===== config.mk =====
export PLATFORM = ihp-sg13g2
export DESIGN_NAME = slice_column_sequencer
export DESIGN_NICKNAME = d
export VERILOG_FILES = /design/src/rtl/slice_column_sequencer.sv
export SDC_FILE = /design/constraint.sdc
export NUM_CORES = 1
export LEC_CHECK = 0
export ABC_CLOCK_PERIOD_IN_PS = 8200
export BUFFER_PORTS_ARGS = -buffer_cell sg13g2_buf_2
export CAP_MARGIN = 0
export CORE_ASPECT_RATIO = 0.75
export CORE_MARGIN = 20
export CORE_UTILIZATION = 45
export CTS_BUF_LIST = sg13g2_buf_4 sg13g2_buf_8
export DETAILED_ROUTE_END_ITERATION = 7
export RECOVER_POWER = 100
export SLEW_MARGIN = 30
export SYNTH_ARGS = -nofsm -noshare
export SYNTH_HDL_FRONTEND = slang
export SYNTH_SLANG_ARGS = --single-unit

===== constraint.sdc =====
create_clock -name clock -period 8.2 [get_ports clock]
set_input_delay 1.64 -clock clock [delete_from_list [all_inputs] [get_ports clock]]
set_output_delay 1.64 -clock clock [all_outputs]
set_load 0.01 [all_outputs]

===== src/rtl/slice_column_sequencer.sv =====
// ==== slice_column_sequencer : per-frame column sweep (ray issue, fishbowl fix, wall height) ====
// ==== rev 1.0                                                                                 ====
`default_nettype none

module slice_column_sequencer #(
    parameter int NUM_COLS   = 160,
    parameter int COL_W      = 8,
    parameter int ANGLE_FRAC = 8,
    parameter int ANGLE_W    = 17,
    parameter int FOV_DEG    = 60,
    parameter int DIST_W     = 21,
    parameter int COS_FRAC   = 8,
    parameter int PROJ_CONST = 8896,
    parameter int PROJ_W     = 14,
    parameter int SCREEN_H   = 120,
    parameter int HEIGHT_W   = 8
) (
    input  logic                  clock,
    input  logic                  reset,
    input  logic                  start,
    input  logic [ANGLE_W-1:0]    player_angle,
    output logic                  busy,
    output logic                  done,
    output logic                  ray_valid,
    input  logic                  ray_ready,
    output logic [ANGLE_W-1:0]    ray_angle,
    output logic [COL_W-1:0]      ray_col,
    input  logic                  hit_valid,
    input  logic [DIST_W-1:0]     hit_dist_h,
    input  logic [DIST_W-1:0]     hit_dist_v,
    output logic [ANGLE_W-1:0]    beta_angle,
    input  logic [COS_FRAC:0]     cos_value,
    output logic                  slice_valid,
    input  logic                  slice_ready,
    output logic [COL_W-1:0]      slice_col,
    output logic [HEIGHT_W-1:0]   slice_height,
    output logic [HEIGHT_W-1:0]   slice_top
);

    localparam int STEP = FOV_DEG * (2 ** ANGLE_FRAC) / NUM_COLS;
    localparam int HALF = (FOV_DEG / 2) << ANGLE_FRAC;
    localparam int FULL = 360 << ANGLE_FRAC;
    localparam int AW2  = ANGLE_W + 2;
    localparam int PW   = DIST_W + COS_FRAC + 1;
    localparam int IW   = $clog2(PROJ_W);

    localparam logic [2:0] S_IDLE    = 3'd0;
    localparam logic [2:0] S_ISSUE   = 3'd1;
    localparam logic [2:0] S_WAIT    = 3'd2;
    localparam logic [2:0] S_CORRECT = 3'd3;
    localparam logic [2:0] S_DIVIDE  = 3'd4;
    localparam logic [2:0] S_EMIT    = 3'd5;

    logic [2:0]           state, state_next;
    logic [ANGLE_W-1:0]   pa;
    logic [COL_W-1:0]     col;
    logic [DIST_W-1:0]    dmin;
    logic [DIST_W:0]      divisor;
    logic [DIST_W:0]      rem;
    logic [PROJ_W-1:0]    quo;
    logic [IW-1:0]        iter;
    logic                 div_zero;

    logic [COL_W-1:0]     sel_col;
    logic [ANGLE_W-1:0]   sel_pa;
    logic [AW2-1:0]       col_off;
    logic [AW2-1:0]       raw;
    logic [ANGLE_W-1:0]   next_angle;
    logic [PW-1:0]        prod;
    logic [DIST_W:0]      corr;
    logic [DIST_W+1:0]    rem_sh;
    logic                 ge;
    logic [PROJ_W-1:0]    quo_next;
    logic [HEIGHT_W-1:0]  height_next;
    logic [HEIGHT_W-1:0]  top_next;
    logic                 last_col;
    logic                 last_iter;

    assign last_col  = (col == COL_W'(NUM_COLS - 1));
    assign last_iter = (iter == IW'(PROJ_W - 1));

    always_ff @(posedge clock) begin
        if (reset) state <= S_IDLE;
        else       state <= state_next;
    end

    always_comb begin
        state_next = state;
        case (state)
            S_IDLE:    if (start)       state_next = S_ISSUE;
            S_ISSUE:   if (ray_ready)   state_next = S_WAIT;
            S_WAIT:    if (hit_valid)   state_next = S_CORRECT;
            S_CORRECT:                  state_next = S_DIVIDE;
            S_DIVIDE:  if (last_iter)   state_next = S_EMIT;
            S_EMIT:    if (slice_ready) state_next = last_col ? S_IDLE : S_ISSUE;
            default:                    state_next = S_IDLE;
        endcase
    end

    always_comb begin
        busy        = (state != S_IDLE);
        ray_valid   = (state == S_ISSUE);
        slice_valid = (state == S_EMIT);
    end

    // Angle of the column about to be issued: column 0 from the live input on
    // start, otherwise the following column from the latched heading.
    always_comb begin
        sel_col = (state == S_IDLE) ? '0 : col + 1'b1;
        sel_pa  = (state == S_IDLE) ? player_angle : pa;
        col_off = AW2'(sel_col) * AW2'(STEP);
        raw     = AW2'(sel_pa) + AW2'(HALF) - col_off;
        if (raw[AW2-1])
            next_angle = raw[ANGLE_W-1:0] + ANGLE_W'(FULL);
        else if (raw >= AW2'(FULL))
            next_angle = raw[ANGLE_W-1:0] - ANGLE_W'(FULL);
        else
            next_angle = raw[ANGLE_W-1:0];
    end

    assign beta_angle = ANGLE_W'(col) * ANGLE_W'(STEP) - ANGLE_W'(HALF);

    always_comb begin
        prod        = PW'(dmin) * PW'(cos_value);
        corr        = (DIST_W + 1)'(prod >> COS_FRAC);
        rem_sh      = {rem, quo[PROJ_W-1]};
        ge          = (rem_sh >= {1'b0, divisor});
        quo_next    = {quo[PROJ_W-2:0], ge};
        if (div_zero || (quo_next > PROJ_W'(SCREEN_H)))
            height_next = HEIGHT_W'(SCREEN_H);
        else
            height_next = quo_next[HEIGHT_W-1:0];
        top_next    = (HEIGHT_W'(SCREEN_H) - height_next) >> 1;
    end

    always_ff @(posedge clock) begin
        if (reset) begin
            pa           <= '0;
            col          <= '0;
            ray_angle    <= '0;
            ray_col      <= '0;
            dmin         <= '0;
            divisor      <= '0;
            div_zero     <= 1'b0;
            rem          <= '0;
            quo          <= '0;
            iter         <= '0;
            slice_col    <= '0;
            slice_height <= '0;
            slice_top    <= '0;
            done         <= 1'b0;
        end else begin
            done <= 1'b0;
            case (state)
                S_IDLE: if (start) begin
                    pa        <= player_angle;
                    col       <= '0;
                    ray_angle <= next_angle;
                    ray_col   <= '0;
                end
                S_WAIT: if (hit_valid) begin
                    dmin <= (hit_dist_v < hit_dist_h) ? hit_dist_v : hit_dist_h;
                end
                S_CORRECT: begin
                    divisor  <= corr;
                    div_zero <= (corr == '0);
                    rem      <= '0;
                    quo      <= PROJ_W'(PROJ_CONST);
                    iter     <= '0;
                end
                S_DIVIDE: begin
                    // Dividend bits shift out of quo as quotient bits shift in.
                    rem  <= ge ? (DIST_W + 1)'(rem_sh - {1'b0, divisor})
                               : (DIST_W + 1)'(rem_sh);
                    quo  <= quo_next;
                    iter <= iter + 1'b1;
                    if (last_iter) begin
                        slice_col    <= col;
                        slice_height <= height_next;
                        slice_top    <= top_next;
                    end
                end
                S_EMIT: if (slice_ready) begin
                    if (last_col) begin
                        done <= 1'b1;
                    end else begin
                        col       <= col + 1'b1;
                        ray_col   <= col + 1'b1;
                        ray_angle <= next_angle;
                    end
                end
                default: ;
            endcase
        end
    end

endmodule

`default_nettype wire


# After elaboration in Yosys (flattened, before gate mapping)
# Cells that the tools add are included.
dict set report totals {
  reg_bits 153
  out_inout_bits 70
  elab_cells 83
}
dict set report classes {
  n_addsub 9
  mul 3
  n_lt_le_gt_ge 4
  eq_ne 13
  n_mux 26
  bitwise_logic 2
  n_reduce_logical 12
}
# op count
set ops {}
lappend ops {{17-bit two-way mux} 6}
lappend ops {{22-bit one-hot mux with 2 select lines} 1}
lappend ops {{8-bit two-way mux} 5}
lappend ops {{17-bit one-hot mux with 2 select lines} 1}
lappend ops {{21-bit by 9-bit multiplier with 30-bit output} 1}
lappend ops {{14-bit one-hot mux with 2 select lines} 1}
lappend ops {{23-bit by 22-bit >= comparator with 1-bit output} 1}
lappend ops {{22-bit logical NOT} 1}
lappend ops {{22-bit two-way mux} 1}
lappend ops {{22-bit subtractor} 1}
lappend ops {{21-bit less-than comparator} 1}
lappend ops {{21-bit two-way mux} 1}
lappend ops {{8-bit by 2-bit multiplier with 10-bit output, second input constant} 2}
lappend ops {{19-bit by 17-bit >= comparator with 1-bit output, second input constant} 1}
lappend ops {{18-bit by 15-bit subtractor with 19-bit output} 1}
lappend ops {{17-bit by 13-bit adder with 18-bit output, second input constant} 1}
lappend ops {{3-bit one-hot mux with 6 select lines} 1}
lappend ops {{17-bit adder, second input constant} 1}
lappend ops {{17-bit subtractor, second input constant} 1}
lappend ops {{8-bit one-hot mux with 2 select lines} 1}
lappend ops {{15-bit by 13-bit subtractor with 16-bit output, second input constant} 1}
lappend ops {{3-bit two-way mux} 5}
lappend ops {{14-bit by 7-bit > comparator with 1-bit output, second input constant} 1}
lappend ops {{8-bit by 1-bit adder with 8-bit output, second input constant} 1}
lappend ops {{other kinds (20)} 31}

# Depth between registers and ports, before layout
# Gate-level depths: netlist of run 1.
dict set report logic_depth {
  word_depth 10
  depth_mapped 26
  ltp_nobuf 20
}

# Worst setup path after synthesis of run 1
# Ideal clock, no wire load.
dict set report synth_timing {
  path_type {input to register}
  start {in cos_value[4]}
  end {reg div_zero}
  setup_time_ns 0.128
  arrival_ns 4.326
  t_required_ns 8.072
  slack_ns 3.747
  cell_stages 25
  n_path_buf 6
  cell_sequence {buf_8 -> buf_16 -> nand2_2 -> xnor2_1 -> xnor2_1 -> xnor2_1 -> mux2_1 -> buf_8 -> o21ai_1 -> nand3b_1 -> a221oi_1 -> o21ai_1 -> buf_2 -> o21ai_1 -> a221oi_1 -> a221oi_1 -> buf_4 -> or3_1 -> nand3_1 -> buf_4 -> a21o_1 -> a21oi_2 -> xnor2_1 -> nand4_1 -> o21ai_1}
}
dict set report synth_via {
  elab_chain_len 2
}
# item line_no
set synth_lines {}
lappend synth_lines {{start, declared} 32} ;# input logic [COS_FRAC:0] cos_value,
lappend synth_lines {{21-bit by 9-bit multiplier with 30-bit output} 124} ;# prod = PW'(dmin) * PW'(cos_value);
lappend synth_lines {{22-bit logical NOT} 166} ;# div_zero <= (corr == '0);
lappend synth_lines {{end signal, assigned} 166}
lappend synth_lines {{end, declared} 62} ;# logic div_zero;
# No other way between the ends.
# A chain may end at the register's enable or synchronous reset.

# Final worst setup path of run 1
dict set report layout_timing {
  start {in cos_value[7]}
  end {reg div_zero}
}
# The elaborated chain is that of the path after synthesis.

==> results.md, run 1 <==
- Failing checks: max-fanout violations
- Clk sink count: around 150
- Synthesized area: 32700 sq um
- Period utilization: between 60% and 70%
- Layout fillers: 4494
- Register area share after synthesis: around 23%
- Routed WL: between 60 and 70 mm
- Final setup vio count: 0
- Min cycle time layout: 5390 ps
- CTS root buf: buf_8
- Max-fanout violation count: 1
- CTS tree: built
- Syn Area/Cell: 12.1 sq um
- Std-Cell Rows: 61
- Top Family by Delay on Critical Path: compound AO/OA/AOI/OAI gates
- Worst IR Drop VDD: about 2.0 mV
- Metal2 wire length: roughly 32 mm
- Die area: 96100 sq um
- GR Layer Usage Metal3: about 16%
- CP startpoint kind: input pin
- Gr ovfl total: 0
- Critical path, cell by cell: buf_1 > buf_1 > nand2_1 > xnor2_1 > xnor2_1 > a21o_1 > nand2_1 > xnor2_1 > xnor2_1 > a21oi_1 > a221oi_1 > o21ai_1 > a221oi_1 > a221oi_1 > nor3_1 > nor4_1 > a21o_1 > a21oi_1 > nand4_1 > a21o_1 > o21ai_1
- Core ar.: 71700 sq um
- IO Port Bufs: between 100 and 150
- WS Path Type: in -> reg
- Slew Viols, Final: 0
- Outcome: finished with violations
- # IOs: ~140
- Hold WS: just under 300 ps
- GP Congestion: 0.573
- Main flop type after synthesis: dfrbpq_1
- Fmax achieved: around 190 MHz
- Vias: between 15000 and 20000
- Drt initial violations: between 800 and 900
- Metal3 wire length: 32.8 mm
- Worst-path fanout max: 8
- First drt pass iteration count: 5
- DRC violations left: 0
- Distinct cells, synth: 40
- DR vias/cell: approximately 6.0
- Req. time, crit path: between 8000 and 9000 ps
- Commonest cells after routing, fill and taps aside: nand2_1 (417), xnor2_1 (275), o21ai_1 (262), nor2_1 (237), buf_1 (228)
- Leak: between 2000 and 2500 nW
- CTS H-tree lvls: 5
- Clock Skews: 21.7 ps
- Area Growth Syn to Fin: 4.25%
- Most common cell after layout, fill and taps aside: nand2_1
- Initial antenna violation count: 0
- Total Routing Usage GR: under 10%
- Buf/Inv on CP: 2
- Nets: about 3000
- Final antenna diode count: 0
- Die height: between 200 and 300 um
- Max-Cap Viols: 0
- # Taps: 0
- CTS Hold Buffers Added: 0
- Crit path DAT: around 5600 ps
- Yosys warnings: 1
- CTS max path bufs: 3
- Largest net degree at the start of global routing: 17
- Cts bufs inserted: 49
- Die Wd: around 350 um
- RSZ-0062 raised after global routing: no
- Final Hold Vio Count: 0
- Post_cts resized: 0
- Global-route wire length before repair: approximately 110 mm
- Top post-synthesis cells by area: dfrbpq_1 (23%), xnor2_1 (12%), nand2_1 (9.2%)
- Pwr Density: a little over 70 nW/um^2
- Metal4 Use GR: 0.0134%
- TNS Setup: 0 ps
- Routed len/inst: between 20 and 25 um
- Clock-pin slew on the worst setup and hold paths: roughly 30 ps
- Metal4 WL post-DR: roughly 1.8 mm
- Post-CTS setup buffers: 0
- CP endpoint kind: register
- GRT Metal2 Usage: between 15 and 20%
- Class of the worst hold path: reg -> reg
- Synth Register Bits: 151
- Synth top area share: 22.6%
- CP max stage cell: a221oi_1
- Worst path most repeated cell: xnor2_1
- Busiest layer in global routing: Metal2
- Worst-Margin Slew: just over 900 ps
- Slew margin rel.: a little under two thirds
- Final setup margin: 2810 ps
- Largest area contributor in the netlist: dfrbpq_1
- Starting density of the core: between 40% and 50%
- Worst skew pair latency: roughly 330 ps
- Number of global-route vias before repair: ~18000
- ANT nets after route: 0
- Dpl hpwl: approximately 55 mm
- Cells after Synth: 2705
- CP max stage delay: between 300 and 400 ps
- Ratio of cells with drive above 1 in the final layout: between 5 and 6%
- Pre-CTS setup slack: between 2000 and 3000 ps
==> metal layers <==
layer | vias to the layer above | share of wire, %
Metal1 | 9331 | -
Metal2 | 7812 | 48
Metal3 | 423 | 49
Metal4 | 0 | 2.7
Metal5 | - | 0
==> cells by family (layout without fill, tap and decap cells) <==
logic type                Yosys count  after routing  share of synthesized area (%)
xor gates and xnor gates          361            361                           16.0
and+or+nand+nor                  1136           1136                           29.5
other                               2            159                         0.0444
muxes                              17             17                          0.943
DFF                               151            151                           22.6
buffers and inverters             397            460                           11.4
AOI/OAI and AO/OA                 641            641                           19.5
==> power by group <==
| group | switching [mW] | internal, mW |
|---|---|---|
| Sequential | 0.0233 | 1.06 |
| Clock | 0.248 | 0.440 |
| Combinational | 0.421 | 0.248 |
==> synthesized netlist by cell type (2+ instances only) <==
cell type and count:
buf_16 5, and2_1 81, nor4_2 4, nand2b_1 36, nor4_1 21, buf_8 35
or3_1 15, xor2_1 86, or2_1 53, inv_1 104, o21ai_1 262, mux2_1 17
buf_1 183, a22oi_1 63, nand4_1 38, a221oi_1 45, and4_1 7, or4_1 4
and3_2 2, nor2b_1 33, nor3_2 7, buf_2 40, xnor2_1 275, nand3b_1 18
dfrbpq_1 151, a21o_1 50, and3_1 18, nand2_2 28, nand2_1 414, a21oi_1 216
a21oi_2 5, nand3_1 62, nor2_1 237, buf_4 29, nor3_1 56
==> flip-flops by register name, summed over array words and instances, names as in the netlist, 8 cells and up <==
name / flops
col: 8
divisor: 22
dmin: 21
pa: 17
quo: 14
ray_angle: 17
rem: 22
slice_col: 8
==> per-stage QoR <==
stage          utilization (%)  area [sq um]  total power, mW  cells
4_1_cts                   47.8         34300             2.45   2925
3_5_place_dp              46.2         33100             1.76   2867
6_report                  47.6         34100             2.44   2925
2_1_floorplan                -         33900             1.64   2862
5_1_grt                   47.6         34100             2.57   2925
3_3_place_gp              46.2         33100             1.74   2867
==> worst reg2reg max path, stage delays in order (launching register included) <==
cell and delay (ps):
dfrbpq_1 190, buf_1 160, buf_1 200, buf_1 190, nand2_1 140, xnor2_1 220
o21ai_1 260, nand3_1 260, and4_1 180, nor4_1 250, xor2_1 170, a21o_1 120
a221oi_1 50, nand3b_1 190, a221oi_1 460, nor3_1 210, nor4_1 240, a21o_1 180
a21oi_1 140, a21o_1 150, a21o_1 110, o21ai_1 90
==> final cells by class <==
type | instances | area [sq um] | share of cell area (%)
multi-input cells | 2155 | 21500 | 63.0
flip-flops and latches | 151 | 7400 | 21.7
repair buffers | 297 | 2280 | 6.69
clock buffers | 49 | 1160 | 3.39
tie cells | 159 | 1150 | 3.38
inverters | 105 | 572 | 1.68
clock inverters | 9 | 49.0 | 0.144
==> final timing paths <==
path / end / slack (ps) / cells past startpoint / start
setup / recovery: div_zero$_SDFFE_PP0P_ / 2810 / 21 / cos_value[7]
hold / removal: slice_col[1]$_SDFFE_PP0P_ / 290 / 2 / slice_col[1]$_SDFFE_PP0P_
setup reg to reg: div_zero$_SDFFE_PP0P_ / 3900 / 21 / dmin[4]$_SDFFE_PP0P_
hold reg to reg: slice_col[1]$_SDFFE_PP0P_ / 290 / 2 / slice_col[1]$_SDFFE_PP0P_
Note: power is estimated with default switching activity, not from simulation.
==> inputs of run 2 (changes only) <==
- ABC_CLOCK_PERIOD_IN_PS: 8200 -> 4700
- clock period: 8.2 -> 4.7 ns (I/O delays scaled with it)
==> run 2 against run 1 <==
The run still ends with max-fanout violations unresolved; utilization increased by 0.20 points; largest power group unchanged; largest cell class unchanged; clock power rose by 72%; flip-flop and latch count unchanged; non-clock buffer count rose by 13; cell count rose by 0.44%; combinational power up 76%.
==> results.md, run 2 (synthesized netlist as in run 1, its figures left out) <==
- Clock-pin slew on the worst setup and hold paths: ~30 ps
- Crit path DAT: ~4500 ps
- Gr ovfl total: 0
- WS Path Type: in -> reg
- Failing checks: max-fanout violations
- CTS Hold Buffers Added: 0
- Worst-Margin Slew: between 700 and 800 ps
- Final Hold Vio Count: 0
- FF-to-FF End: div_zero$_SDFFE_PP0P_
- FF-to-FF Start: dmin[7]$_SDFFE_PP0P_
- # IOs: around 140
- CP startpoint kind: input pin
- Die height: ~270 um
- DR vias/cell: about 6.0
- Pre-CTS setup slack: 136 ps
- CTS H-tree lvls: 5
- Setup crit end: div_zero$_SDFFE_PP0P_
- DRC violations left: 0
- Period utilization: about 93%
- # Taps: 0
- Routed WL: between 60 and 70 mm
- CTS root buf: buf_8
- Largest net degree at the start of global routing: 17
- Die Wd: around 350 um
- CTS tree: built
- Metal2 wire length: around 32 mm
- Total Routing Usage GR: around 9.1%
- Leak: 2460 nW
- Cts bufs inserted: just under 50
- Biggest regs: divisor x22, rem x22, dmin x21
- Worst IR Drop VDD: ~12 mV
- Std-Cell Rows: 61
- Dpl hpwl: 56.3 mm
- Fmax achieved: 230 MHz
- Starting density of the core: between 40% and 50%
- Max-Cap Viols: 0
- CTS max path bufs: 3
- Outcome: finished with violations
- Initial antenna violation count: 0
- Slew Viols, Final: 0
- Worst-path fanout max: 8
- Worst path most repeated cell: buf_1
- Worst skew pair latency: 310 ps
- Min cycle time layout: approximately 4300 ps
- CP max stage cell: xnor2_1
- Final setup vio count: 0
- Final setup margin: between 300 and 400 ps
- Vias: ~18000
- Core ar.: 71700 sq um
- Ratio of cells with drive above 1 in the final layout: about 5.8%
- ANT nets after route: 0
- Critical path origin: cos_value[0]
- GP Congestion: 0.569
- CP endpoint kind: register
- Layout Utilization: approximately 48%
- Number of global-route vias before repair: between 15000 and 20000
- Clk sink count: about 150
- Metal4 WL post-DR: roughly 1.7 mm
- Metal3 wire length: 34.0 mm
- Slew margin rel.: between 60 and 70%
- Die area: roughly 96000 sq um
- Post-CTS setup buffers: 0
- Worst reg2reg path depth: 21
- Final antenna diode count: 0
- Max-fanout violation count: 1
- Critical path, cell by cell: buf_2 > buf_1 > buf_1 > buf_1 > nand2_1 > xor2_1 > xnor2_1 > xnor2_1 > xnor2_1 > xor2_1 > nand2_2 > nand3_1 > nand3_1 > a221oi_1 > a221oi_1 > buf_1 > nor3_2 > o21ai_1 > a21o_1 > a21oi_2 > nand4_1 > a21o_1 > o21ai_1
- Most common cell after layout, fill and taps aside: nand2_1
- RSZ-0062 raised after global routing: no
- Routed len/inst: between 20 and 25 um
- Layout fillers: 4505
- Drt initial violations: a little over 800
- Post_cts resized: 0
- Nets: between 3000 and 4000
- Req. time, crit path: 4880 ps
- CP max stage delay: around 330 ps
- Clock Skews: around 7.4 ps
- Reg2Reg Setup Slack: approximately 760 ps
- Class of the worst hold path: reg -> reg
- IO Port Bufs: 135
- Register area: between 7000 and 8000 sq um
- Area Growth Syn to Fin: 4.69%
- First drt pass iteration count: 5
- Global-route wire length before repair: around 110 mm
- Pwr Density: 124 nW/um^2
- TNS Setup: 0 ps
- Commonest cells after routing, fill and taps aside: nand2_1 (414), xnor2_1 (275), o21ai_1 (262), nor2_1 (237), buf_1 (233)
- Multi-input gate area: 21500 sq um
- Max layer used: Metal5
==> run 2: cell count changes in the layout (fill, tap and decap cells not counted), sizes merged <==
cell,change
buf,+13
==> run 2: power by group <==
part	switching, mW	internal, mW
clock	0.419	0.768
combinational	0.748	0.436
sequential	0.0419	1.84
==> run 2: routing by layer <==
layer,vias to the layer above,global-route usage [%]
Metal1,9369,-
Metal2,7978,19.9
Metal3,372,16.9
Metal4,4,0.0134
Metal5,-,0
==> run 2: how the worst min path moves through the flow <==
stage	to	startpoint	cells past startpoint	slack [ps]
2_1_floorplan	rem[15]$_SDFFE_PP0P_	rem[15]$_SDFFE_PP0P_	2	270
3_3_place_gp	rem[15]$_SDFFE_PP0P_	rem[15]$_SDFFE_PP0P_	2	280
3_5_place_dp	rem[15]$_SDFFE_PP0P_	rem[15]$_SDFFE_PP0P_	2	290
4_1_cts	rem[15]$_SDFFE_PP0P_	rem[15]$_SDFFE_PP0P_	2	300
5_1_grt	ray_angle[10]$_SDFFE_PP0P_	ray_angle[10]$_SDFFE_PP0P_	2	310
6_report	ray_angle[10]$_SDFFE_PP0P_	ray_angle[10]$_SDFFE_PP0P_	2	290
==> run 2: area by class of cell <==
class	count	area share [%]
repair buffers	310	6.98
clock buffers	49	3.37
clock inverters	9	0.143
multi-input cells	2155	62.9
inverters	105	1.67
flip-flops and latches	151	21.6
tie cells	159	3.37
==> run 2: per-stage QoR <==
step                area, sq um  hold WS [ps]  instances  power, mW
detailed placement        33200           288       2880       3.07
finish                    34300           289       2938       4.26
CTS                       34400           296       2938       4.27
floorplan                 33900           266       2862       2.85
global route              34300           306       2938       4.47
global placement          33200           279       2880       3.04
==> run 2: critical path: cells and delay by family <==
family	cells	cell delay [ps]
compound gates	7	1000
xor+xnor	5	1020
buf+inv	5	840
simple gates	6	720
==> inputs of run 3 (changes only) <==
- CTS_BUF_LIST: sg13g2_buf_4 sg13g2_buf_8 -> unset
==> run 3 against run 2 <==
The run still ends with max-fanout violations unresolved; wire length grew 0.39%; count of clock-buffer cells in the layout is the same; total power grew 21%; register-to-register slack lost 30 ps; sequential share of layout area shrank 0.65 points; sequential power is essentially flat; first-iteration DRC count shrank 2.7%; clock power grew 73%.
==> results.md, run 3 (synthesized netlist as in run 1, its figures left out) <==
- Clock Power Share: 40.1%
- Global-route wire length before repair: ~110 mm
- Number of global-route vias before repair: ~18000
- Die area: 96100 sq um
- WS Path Type: in -> reg
- Dpl hpwl: ~56 mm
- Nets: between 3000 and 4000
- Hold path cells: 2
- Reg2Reg Setup Slack: between 700 and 800 ps
- Stages on worst setup path: 23
- Worst reg2reg path depth: 21
- Final setup vio count: 0
- Req. time, crit path: approximately 4900 ps
- CP endpoint kind: register
- Final antenna diode count: 0
- CP startpoint kind: input pin
- Final Hold Vio Count: 0
- Outcome: finished with violations
- Std-Cell Rows: 61
- Worst-Margin Slew: 765 ps
- CTS Hold Buffers Added: 0
- Routed WL: slightly below 70 mm
- Class of the worst hold path: reg -> reg
- Starting density of the core: approximately 46%
- Routed len/inst: 23.2 um
- Die Wd: 351 um
- Die height: about 270 um
- # IOs: between 100 and 150
- Metal2 wire length: roughly 32 mm
- Vias: between 15000 and 20000
- Cts bufs inserted: 49
- Pwr Density: 145 nW/um^2
- Post-CTS setup buffers: 0
- Worst-path fanout max: 8
- Layout fillers: about 4400
- Logic pwr share: 23.1%
- FF-to-FF End: divisor[20]$_SDFFE_PP0P_
- Drt initial violations: ~800
- First drt pass iteration count: 5
- RSZ-0062 raised after global routing: no
- FF-to-FF Start: dmin[7]$_SDFFE_PP0P_
- CTS root buf: buf_16
- Post_cts resized: 0
- CTS max path bufs: 3
- Crit path DAT: between 4000 and 5000 ps
- Internal: between 3 and 4 mW
- # Taps: 0
- Clk sink count: about 150
- Commonest cells after routing, fill and taps aside: nand2_1 (414), xnor2_1 (275), o21ai_1 (262), nor2_1 (237), buf_1 (233)
- Failing checks: max-fanout violations
- Max-fanout violation count: 1
- P_sw: 1.33 mW
- Clock-pin slew on the worst setup and hold paths: about 20 ps
- Worst IR Drop VDD: about 11 mV
- Worst Hold Launch: ray_angle[10]$_SDFFE_PP0P_
- Most common cell after layout, fill and taps aside: nand2_1
- Max-Cap Viols: 0
- Biggest regs: divisor x22, rem x22, dmin x21
- Period utilization: between 90 and 100%
- Hold Path End: ray_angle[10]$_SDFFE_PP0P_
- Worst skew pair latency: 300 ps
- Metal3 wire length: about 34 mm
- Total Routing Usage GR: 9.16%
- IO Port Bufs: 135
- Switching Fraction: about a quarter
- Initial antenna violation count: 0
- Seq pwr share: 36.8%
- GP Congestion: 0.569
- Core ar.: around 72000 sq um
- Slew margin rel.: approximately 70%
- Largest net degree at the start of global routing: 17
- CP max stage cell: xnor2_1
- Top Family by Delay on Critical Path: XOR/XNOR gates
- CTS tree: built
- Fmax achieved: 229 MHz
- CTS H-tree lvls: 5
- Clock Skews: between 15 and 20 ps
- Critical path, cell by cell: buf_2 > buf_1 > buf_1 > buf_1 > nand2_1 > xor2_1 > xnor2_1 > xnor2_1 > xnor2_1 > xor2_1 > nand2_2 > nand3_1 > nand3_1 > a221oi_1 > a221oi_1 > buf_1 > nor3_2 > o21ai_1 > a21o_1 > a21oi_2 > nand4_1 > a21o_1 > o21ai_1
- Buf/Inv on CP: 5
- Ratio of cells with drive above 1 in the final layout: 5.75%
- DRC violations left: 0
- DR vias/cell: ~6.0
- Area Growth Syn to Fin: 7.95%
- Slew Viols, Final: 0
- Layout Utilization: ~49%
- ANT nets after route: 0
- CP max stage delay: about 330 ps
- Total power: between 5 and 6 mW
- Metal4 WL post-DR: ~1.8 mm
- Leak: around 2400 nW
- Gr ovfl total: 0
- TNS Setup: 0 ps
- Worst path most repeated cell: buf_1
- Min cycle time layout: 4370 ps
==> run 3: routing by layer <==
layer | track usage, % | vias up | share of wire [%]
Metal1 | - | 9369 | -
Metal3 | 16.8 | 417 | 50
Metal2 | 20.0 | 7951 | 48
Metal4 | 0.0536 | 8 | 2.7
Metal5 | 0 | - | 0.051
==> run 3: final cells by class <==
cell class | count | area [sq um] | area share, %
multi-input cells | 2155 | 21500 | 61.0
tie cells | 159 | 1150 | 3.27
repair buffers | 310 | 2390 | 6.76
flip-flops and latches | 151 | 7400 | 20.9
clock buffers | 49 | 2220 | 6.29
inverters | 105 | 572 | 1.62
clock inverters | 9 | 49.0 | 0.139
==> run 3: worst max-delay path by stage <==
stage,startpoint,endpoint,slack (ps)
2_1_floorplan,cos_value[4],div_zero$_SDFFE_PP0P_,950
3_3_place_gp,cos_value[4],div_zero$_SDFFE_PP0P_,310
3_5_place_dp,cos_value[0],div_zero$_SDFFE_PP0P_,140
4_1_cts,cos_value[0],div_zero$_SDFFE_PP0P_,470
5_1_grt,cos_value[0],div_zero$_SDFFE_PP0P_,60
6_report,cos_value[0],div_zero$_SDFFE_PP0P_,330
==> run 3: worst min-delay path, delay by kind of cell (launching register included) <==
family / cells / cell delay [ps]
DFF: 1 / 170
AOI/OAI and AO/OA: 1 / 50
and+or+nand+nor: 1 / 40
==> run 3: metrics by stage <==
step	setup WS [ps]	cells	instance area [sq um]	hold WS (ps)
after floorplan	947	2862	33900	266
after global placement	306	2880	33200	279
after detailed placement	136	2880	33200	288
after CTS	471	2938	35500	295
after global routing	57.0	2938	35300	304
final	334	2938	35300	288
==> run 3: power groups by stage <==
stage	sequential [mW]	clock, mW	combinational (mW)
finish	1.89	2.06	1.18
global route	1.89	2.14	1.32
CTS	1.89	2.09	1.18
detailed placement	1.90	0	1.17
global placement	1.90	0	1.14
floorplan	1.88	0	0.974
